<file path="config.mk">
export PLATFORM = asap7
export DESIGN_NAME = dmem_access_ctrl
export DESIGN_NICKNAME = d
export VERILOG_FILES = /design/src/rtl/mips_pkg.sv /design/src/rtl/dmem_timeout_cnt.sv /design/src/rtl/dmem_access_ctrl.sv
export SDC_FILE = /design/constraint.sdc
export NUM_CORES = 1
export LEC_CHECK = 0
export BUFFER_PORTS_ARGS = -buffer_cell BUFx2_ASAP7_75t_R
export CAP_MARGIN = 25
export CELL_PAD_IN_SITES_DETAIL_PLACEMENT = 1
export CELL_PAD_IN_SITES_GLOBAL_PLACEMENT = 2
export CORE_AREA = 1.2 1.2 15.3 15.5
export CORNER = BC
export DETAILED_ROUTE_END_ITERATION = 8
export DIE_AREA = 0 0 16.5 16.7
export HOLD_SLACK_MARGIN = 5.0
export PLACE_DENSITY = 0.84
export SLEW_MARGIN = 10
export SYNTH_ARGS = -nofsm -noshare
export SYNTH_HDL_FRONTEND = slang
export SYNTH_HIERARCHICAL = 1
export SYNTH_MINIMUM_KEEP_SIZE = 0
export SYNTH_SLANG_ARGS = --single-unit
</file>
<file path="constraint.sdc">
# times in ps, capacitances in fF
create_clock -name clock -period 630 [get_ports clock]
set_clock_uncertainty 15 [all_clocks]
set_input_delay 63 -clock clock [delete_from_list [all_inputs] [get_ports clock]]
set_output_delay 63 -clock clock [all_outputs]
set_load 5 [all_outputs]
</file>
<file path="src/rtl/mips_pkg.sv">
// Shared MIPS pipeline definitions used by the MEM-stage data-memory controller:
// opcodes, the access FSM state type and default widths.
package mips_pkg;

    localparam logic [5:0] OP_LW = 6'h23;
    localparam logic [5:0] OP_SW = 6'h2B;

    localparam int DMEM_ADDR_W  = 32;
    localparam int DMEM_DATA_W  = 32;
    localparam int DMEM_TIMEOUT = 15;
    localparam int DMEM_CNT_W   = 8;

    typedef enum logic [1:0] {
        IDLE   = 2'd0,
        ACCESS = 2'd1,
        DONE   = 2'd2
    } dmem_state_t;

    function automatic logic is_mem_op(input logic valid, input logic [5:0] op);
        return valid && ((op == OP_LW) || (op == OP_SW));
    endfunction

endpackage

</file>
<file path="src/rtl/dmem_timeout_cnt.sv">
// Saturating 8-bit counter of ACCESS cycles without ack; instantiated by
// dmem_access_ctrl only when DMEM_TIMEOUT_EN is defined.
module dmem_timeout_cnt
    import mips_pkg::*;
#(
    parameter int TIMEOUT = DMEM_TIMEOUT
) (
    input  logic clock,
    input  logic reset,
    input  logic clear_i,
    input  logic en_i,
    output logic expired_o
);

    logic [DMEM_CNT_W-1:0] count_q;
    logic [DMEM_CNT_W-1:0] count_d;

    always_comb begin
        count_d = count_q;
        if (clear_i) begin
            count_d = '0;
        end else if (en_i && (count_q != '1)) begin
            count_d = count_q + DMEM_CNT_W'(1);
        end
    end

    always_ff @(posedge clock or posedge reset) begin
        if (reset) begin
            count_q <= '0;
        end else begin
            count_q <= count_d;
        end
    end

    // Flags the enabled cycle whose increment brings the count to TIMEOUT,
    // so the FSM can leave ACCESS on that same edge.
    assign expired_o = en_i && ((32'(count_q) + 32'd1) == 32'(TIMEOUT));

endmodule

</file>
<file path="src/rtl/dmem_access_ctrl.sv">
// MEM-stage data-memory controller: sequences LW/SW over a req/ack handshake and
// stalls the pipeline meanwhile. Define DMEM_TIMEOUT_EN to abort accesses stuck past TIMEOUT.
module dmem_access_ctrl
    import mips_pkg::*;
#(
    parameter int ADDR_W  = DMEM_ADDR_W,
    parameter int DATA_W  = DMEM_DATA_W,
    parameter int TIMEOUT = DMEM_TIMEOUT
) (
    input  logic              clock,
    input  logic              reset,
    input  logic              ex_valid,
    input  logic [5:0]        ex_op,
    input  logic [ADDR_W-1:0] ex_addr,
    input  logic [DATA_W-1:0] ex_wdata,
    output logic              mem_req,
    output logic              mem_we,
    output logic [ADDR_W-1:0] mem_addr,
    output logic [DATA_W-1:0] mem_wdata,
    input  logic              mem_ack,
    input  logic [DATA_W-1:0] mem_rdata,
    output logic              stall,
    output logic [DATA_W-1:0] load_data,
    output logic              load_valid,
    output logic              error
);

    if ((TIMEOUT < 1) || (TIMEOUT > 255)) begin : gBadTimeout
        $error("dmem_access_ctrl: TIMEOUT must be within 1..255");
    end

    dmem_state_t       state_q,    state_d;
    logic [ADDR_W-1:0] memAddr_q,  memAddr_d;
    logic [DATA_W-1:0] memWdata_q, memWdata_d;
    logic              memWe_q,    memWe_d;
    logic [DATA_W-1:0] loadData_q, loadData_d;
    logic              err_q,      err_d;

    logic isMem;
    logic aligned;
    logic timedOut;

    assign isMem   = is_mem_op(ex_valid, ex_op);
    assign aligned = (ex_addr[1:0] == 2'b00);

`ifdef DMEM_TIMEOUT_EN
    logic cntClear;
    logic cntEn;

    assign cntClear = (state_q != ACCESS);
    assign cntEn    = (state_q == ACCESS) && !mem_ack;

    dmem_timeout_cnt #(
        .TIMEOUT(TIMEOUT)
    ) uTimeoutCnt (
        .clock    (clock),
        .reset    (reset),
        .clear_i  (cntClear),
        .en_i     (cntEn),
        .expired_o(timedOut)
    );
`else
    assign timedOut = 1'b0;
`endif

    // Request fields are latched only on issue; ex_* is ignored in DONE so the
    // instruction still sitting in EX/MEM is never issued twice.
    always_comb begin
        state_d    = state_q;
        memAddr_d  = memAddr_q;
        memWdata_d = memWdata_q;
        memWe_d    = memWe_q;
        loadData_d = loadData_q;
        err_d      = err_q;

        unique case (state_q)
            IDLE: begin
                if (isMem) begin
                    if (aligned) begin
                        memAddr_d  = ex_addr;
                        memWdata_d = ex_wdata;
                        memWe_d    = (ex_op == OP_SW);
                        err_d      = 1'b0;
                        state_d    = ACCESS;
                    end else begin
                        err_d   = 1'b1;
                        state_d = DONE;
                    end
                end
            end
            ACCESS: begin
                if (mem_ack) begin
                    if (!memWe_q) begin
                        loadData_d = mem_rdata;
                    end
                    err_d   = 1'b0;
                    state_d = DONE;
                end else if (timedOut) begin
                    if (!memWe_q) begin
                        loadData_d = '0;
                    end
                    err_d   = 1'b1;
                    state_d = DONE;
                end
            end
            DONE: begin
                err_d   = 1'b0;
                state_d = IDLE;
            end
            default: begin
                state_d = IDLE;
            end
        endcase
    end

    always_ff @(posedge clock or posedge reset) begin
        if (reset) begin
            state_q    <= IDLE;
            memAddr_q  <= '0;
            memWdata_q <= '0;
            memWe_q    <= 1'b0;
            loadData_q <= '0;
            err_q      <= 1'b0;
        end else begin
            state_q    <= state_d;
            memAddr_q  <= memAddr_d;
            memWdata_q <= memWdata_d;
            memWe_q    <= memWe_d;
            loadData_q <= loadData_d;
            err_q      <= err_d;
        end
    end

    // mem_req decodes straight from the state so an async reset drops it at once.
    assign mem_req    = (state_q == ACCESS);
    assign mem_we     = memWe_q;
    assign mem_addr   = memAddr_q;
    assign mem_wdata  = memWdata_q;
    assign stall      = ((state_q == IDLE) && isMem) || (state_q == ACCESS);
    assign load_data  = loadData_q;
    assign load_valid = (state_q == DONE) && !memWe_q && !err_q;
    assign error      = (state_q == DONE) && err_q;

endmodule
</file>
Word level (Yosys, flattened, before mapping)
Cells that the tools add are included.
Widths: inputs -> output; s select.
{"block": "op_classes", "n_eq_ne": 6, "mux": 10, "bitwise_logic": 1, "reduce_logical": 16}
{"operator": "$mux 32", "count": 2}
{"operator": "$eq 6x6->1 const B", "count": 2}
{"operator": "$reduce_and 3->1", "count": 3}
{"operator": "$mux 2", "count": 3}
{"operator": "$logic_and 1x1->1", "count": 5}
{"operator": "$logic_not 2->1", "count": 2}
{"operator": "$pmux 2 s2", "count": 1}
{"operator": "$mux 1", "count": 3}
{"operator": "$pmux 1 s3", "count": 1}
{"operator": "$reduce_bool 3->1", "count": 1}
{"operator": "$eq 2x1->1 const B", "count": 1}
{"operator": "$eq 2x2->1 const B", "count": 1}
{"operator": "$logic_not 1->1", "count": 2}
{"operator": "$logic_or 1x1->1", "count": 2}
{"operator": "$ne 2x1->1 const B", "count": 1}
{"operator": "$ne 2x2->1 const B", "count": 1}
{"operator": "$reduce_and 2->1", "count": 1}
{"operator": "$not 1->1", "count": 1}
{"block": "totals", "ff_bits": 100, "in_bits": 106, "output_inout_bits": 101, "word_cells": 39}

Depth between registers and ports, before layout
{"block": "logic_depth", "word_depth": 5, "depth_mapped": 8, "mapped_depth_nobuf": 4}

Worst setup path before layout
OpenSTA, ideal clock, no wires.
{"block": "synth_timing", "kind": "input -> output", "startpoint": "input port ex_op[1]", "endpoint": "output port stall", "arrival_time_ps": 159.5, "required_time_ps": 552.0, "path_slack_ps": 392.5, "cell_stages": 4, "n_path_buf": 1, "cell_sequence": "NAND2x1 OR5x2 BUFx3 AOI21x1"}
{"block": "synth_via", "elab_chain_len": 5, "elab_cells_between_ends": 6}
{"element": "start: declaration", "line_no": "dmem_access_ctrl.sv:13", "text": "input logic [5:0] ex_op,"}
{"element": "$eq 6x6->1", "line_no": "mips_pkg.sv:20", "text": "return valid && ((op == OP_LW) || (op == OP_SW));"}
{"element": "$logic_or 1x1->1 (*)", "line_no": "mips_pkg.sv:20"}
{"element": "$logic_and 1x1->1 (*)", "line_no": "mips_pkg.sv:20"}
{"element": "$logic_and 1x1->1 (*)", "line_no": "dmem_access_ctrl.sv:139", "text": "assign stall = ((state_q == IDLE) && isMem) || (state_q == ACCESS);"}
{"element": "$logic_or 1x1->1 (*)", "line_no": "dmem_access_ctrl.sv:139"}
{"element": "end: declaration", "line_no": "dmem_access_ctrl.sv:22", "text": "output logic stall,"}
Mark *: on every way between the ends. The rest lies on a longest branch, timed or not.

Final worst setup path
{"block": "layout_timing", "startpoint": "input port ex_op[1]", "endpoint": "register memAddr_q[16] (netlist: mem_addr[16])"}
{"block": "layout_via", "elab_chain_len": 4, "elab_cells_between_ends": 5}
{"element": "$eq 6x6->1", "line_no": "mips_pkg.sv:20"}
{"element": "$logic_or 1x1->1 (*)", "line_no": "mips_pkg.sv:20"}
{"element": "$logic_and 1x1->1 (*)", "line_no": "mips_pkg.sv:20"}
{"element": "$reduce_and 3->1 (no line) (*)"}
{"element": "end signal: assignment", "line_no": "dmem_access_ctrl.sv:126", "text": "memAddr_q <= memAddr_d;"}
{"element": "end: declaration", "line_no": "dmem_access_ctrl.sv:33", "text": "logic [ADDR_W-1:0] memAddr_q, memAddr_d;"}
Marks and branches as above.
A chain may end at the register's enable or synchronous reset.

==> results.cfg <==
[die]
dieHeight_microns = 16.70
core_sq_um = 197.1
start_util = 0.3337
rows = 52
dieArea_sq_um = 275.6
io_pins = 207
die_w_microns = 16.50

[power]
max-vdd-ir-drop_uv = 1271
p_total_mw = 0.5163
leakage_nw = 41.43
powerDensity_mw_per_mm2 = 5929

[synth]
synth-seq-cells = 100
ys_types = 24
syn_avg_cell_area_sq_um = 0.1475
ys_warn_count = 32
syn_area_sq_um = 65.79
synth_seq_area_share = 0.5762
syn-instance-count = 446
synth_top_flop_cell = DFFASRHQNx1
ys_async_sr_fraction = 1.000

[timing]
fin_crit_sh = 0.5399
slew_viol_final = 0
min_period_ps = 340.1
rsz0062_at_grt = no
max_freq_mhz = 2940
worst_pin_slew_ps = 202.6
tns_ps = 0
whs_ps = 11.34
hold_viol = 0
slew_headroom = 0.3670
setup_viol = 0
worst_slack_ps = 289.9

[global_routing]
grt_max_degree = 69
grt_overflow_total = 0
gr-usage-all-layers = 0.07284
grt_first_pass_wirelength_microns = 2567
first_global_vias = 4998

[finish]
stdcell_count = 843
nets = 842
final_area_sq_um = 87.07
n_antenna_cell = 0
area_growth_syn_to_layout_pct = 32.36
final_layout_size_suffix_gt1_frac = 0.4425
multi_input_area_sq_um = 20.15
final-seq-area_sq_um = 37.91
final_util = 0.4417
fillerInstances = 1390

[clocking]
tritoncts = done
clockBufferDepth = 2
cts.sinks = 100
cts_inserted_buffers = 9
hold_buffers = 0
postCtsSetupBuffers = 0
root_buffer = BUFx4
cts_max_level = 3
clkLatencyLatePin_ps = 48
post_cts_resized = 0
cts.clk_slew.worst_paths_ps = 21

[placement]
place_ws_ps = 252.3
place.gp.congestion = 0.5144
dp_hpwl_microns = 1252
dpl.cell_count = 829
placed_area_sq_um = 85.42
numPortBuffers = 206

[critical_path]
path_max_fanout = 68
reg2reg_depth = 4
worst-path-stages = 5
startpoint_type = primary input
cp_slowest_cell = OR5x2
path_delay_family = simple AND/OR/NAND/NOR gates
crit_chain = BUFx2, NAND2x1, OR5x2, NOR2x2, OA21x2
rr_endpoint = load_data[4]
crit_type = primary input to flop
crit_required_ps = 649
end_kind = flop
regToRegStartpoint = state_q[0]
cp_num_buf_inv = 1
crit_path_start = ex_op[1]
crit_end = mem_addr[16]
r2r_slack_ps = 350
cpPeakStageDelay_ps = 106
cp.arrival_ps = 359

[drt]
first_iter_violations = 73
antenna_left = 0
wire_per_inst_microns = 1.963
vias = 4957
drt-pass1-iter-count = 2
vias_per_cell = 5.880
drt-total-wl_microns = 1655
post-route-drc-count = 0

[job]
drv_cap = 0

[status]
status = finished, final reports clean

[hold_path]
worstHoldPathType = primary input to flop
## power by group
group / leakage (nW) / internal (mW) / switching (mW) / total [mW]
clock network: 1.31 / 0.0620 / 0.0740 / 0.136
logic: 28.8 / 0.0639 / 0.0920 / 0.156
registers: 11.3 / 0.214 / 0.0105 / 0.224
total: 41.4 / 0.340 / 0.176 / 0.516
## worst min-delay path by stage
stage                     cells after the start  slack, ps      endpoint    startpoint
final                                         2         11  load_data[2]  mem_rdata[2]
after detailed placement                      1         26   mem_addr[0]   mem_addr[0]
after floorplan                               1         24   mem_addr[0]   mem_addr[0]
after CTS                                     2          9  load_data[3]  mem_rdata[3]
after global placement                        1         26   mem_addr[0]   mem_addr[0]
after global routing                          2          7  load_data[6]  mem_rdata[6]
## final cells by class
| class | count | share of cell area |
|---|---|---|
| clock buffer | 13 | 0.01808 |
| clock inverter | 1 | 0.0008372 |
| inverter | 106 | 0.05375 |
| multi-input combinational | 210 | 0.2314 |
| sequential | 100 | 0.4354 |
| tap | 104 | 0.03483 |
| tie | 100 | 0.05023 |
| timing repair buffer | 209 | 0.1755 |
## worst register-to-register path: stages, from the launching register on
cell	delay, ps
DFFASRHQNx1	69
OR4x2	72
BUFx3	58
NAND2x1	37
OA21x2	18
## flip-flops by register name, summed over array words and instances (netlist names)
signal / flops
load_data: 32
mem_addr: 32
mem_wdata: 32
state_q: 2
err_q: 1
mem_we: 1
## kinds of logic (layout without fill, tap and decap cells)
family,count (synthesis),in the layout,share of synthesized area
DFF,100,100,0.5762
buffers and inverters,135,329,0.1170
other,1,100,0.0006649
and+or+nand+nor,109,109,0.1478
AOI/OAI and AO/OA,101,101,0.1582
## Yosys cell counts (2+ instances only)
master,n,share of area
INVx1,104,0.069
AND2x2,2,0.0027
OA21x2,94,0.15
NOR2x1,3,0.0040
BUFx6f,11,0.024
OA211x2,2,0.0035
DFFASRHQNx1,100,0.58
OAI21x1,2,0.0035
AND4x1,2,0.0031
OR3x1,63,0.084
INVx2,2,0.0018
BUFx3,5,0.0066
NAND2x1,33,0.044
OR4x1,2,0.0031
BUFx2,12,0.013
## cell usage in the layout (no fill, tap or decap)
cell type    instances
AND3x1               1
OR3x1               63
OA211x2              2
OAI21x1              2
NOR2x1               3
OR5x2                1
AOI21x1              1
NOR2x2               1
BUFx3                3
NAND2x1             33
BUFx4                9
BUFx2              207
AO21x1               1
INVx1              103
OAI22x1              1
INVx2                3
OR4x2                1
TIEHIx1            100
OA21x2              94
BUFx8                2
AND2x2               2
OR4x1                1
DFFASRHQNx1        100
BUFx12               1
OR5x1                1
AND4x1               2
INVx3                1
## metal layers
layer  vias to the layer above  wire [microns]  global-route usage  share of wire
M5                           0              94             0.03141          0.057
M4                          97             235             0.04028           0.14
M1                        1865               -                   -              -
M7                           -               0                   0              0
M6                           0               0                   0              0
M3                         335             713              0.1306           0.43
M2                        2660             612              0.1600           0.37
No activity file was read; power rests on OpenSTA's default activity.
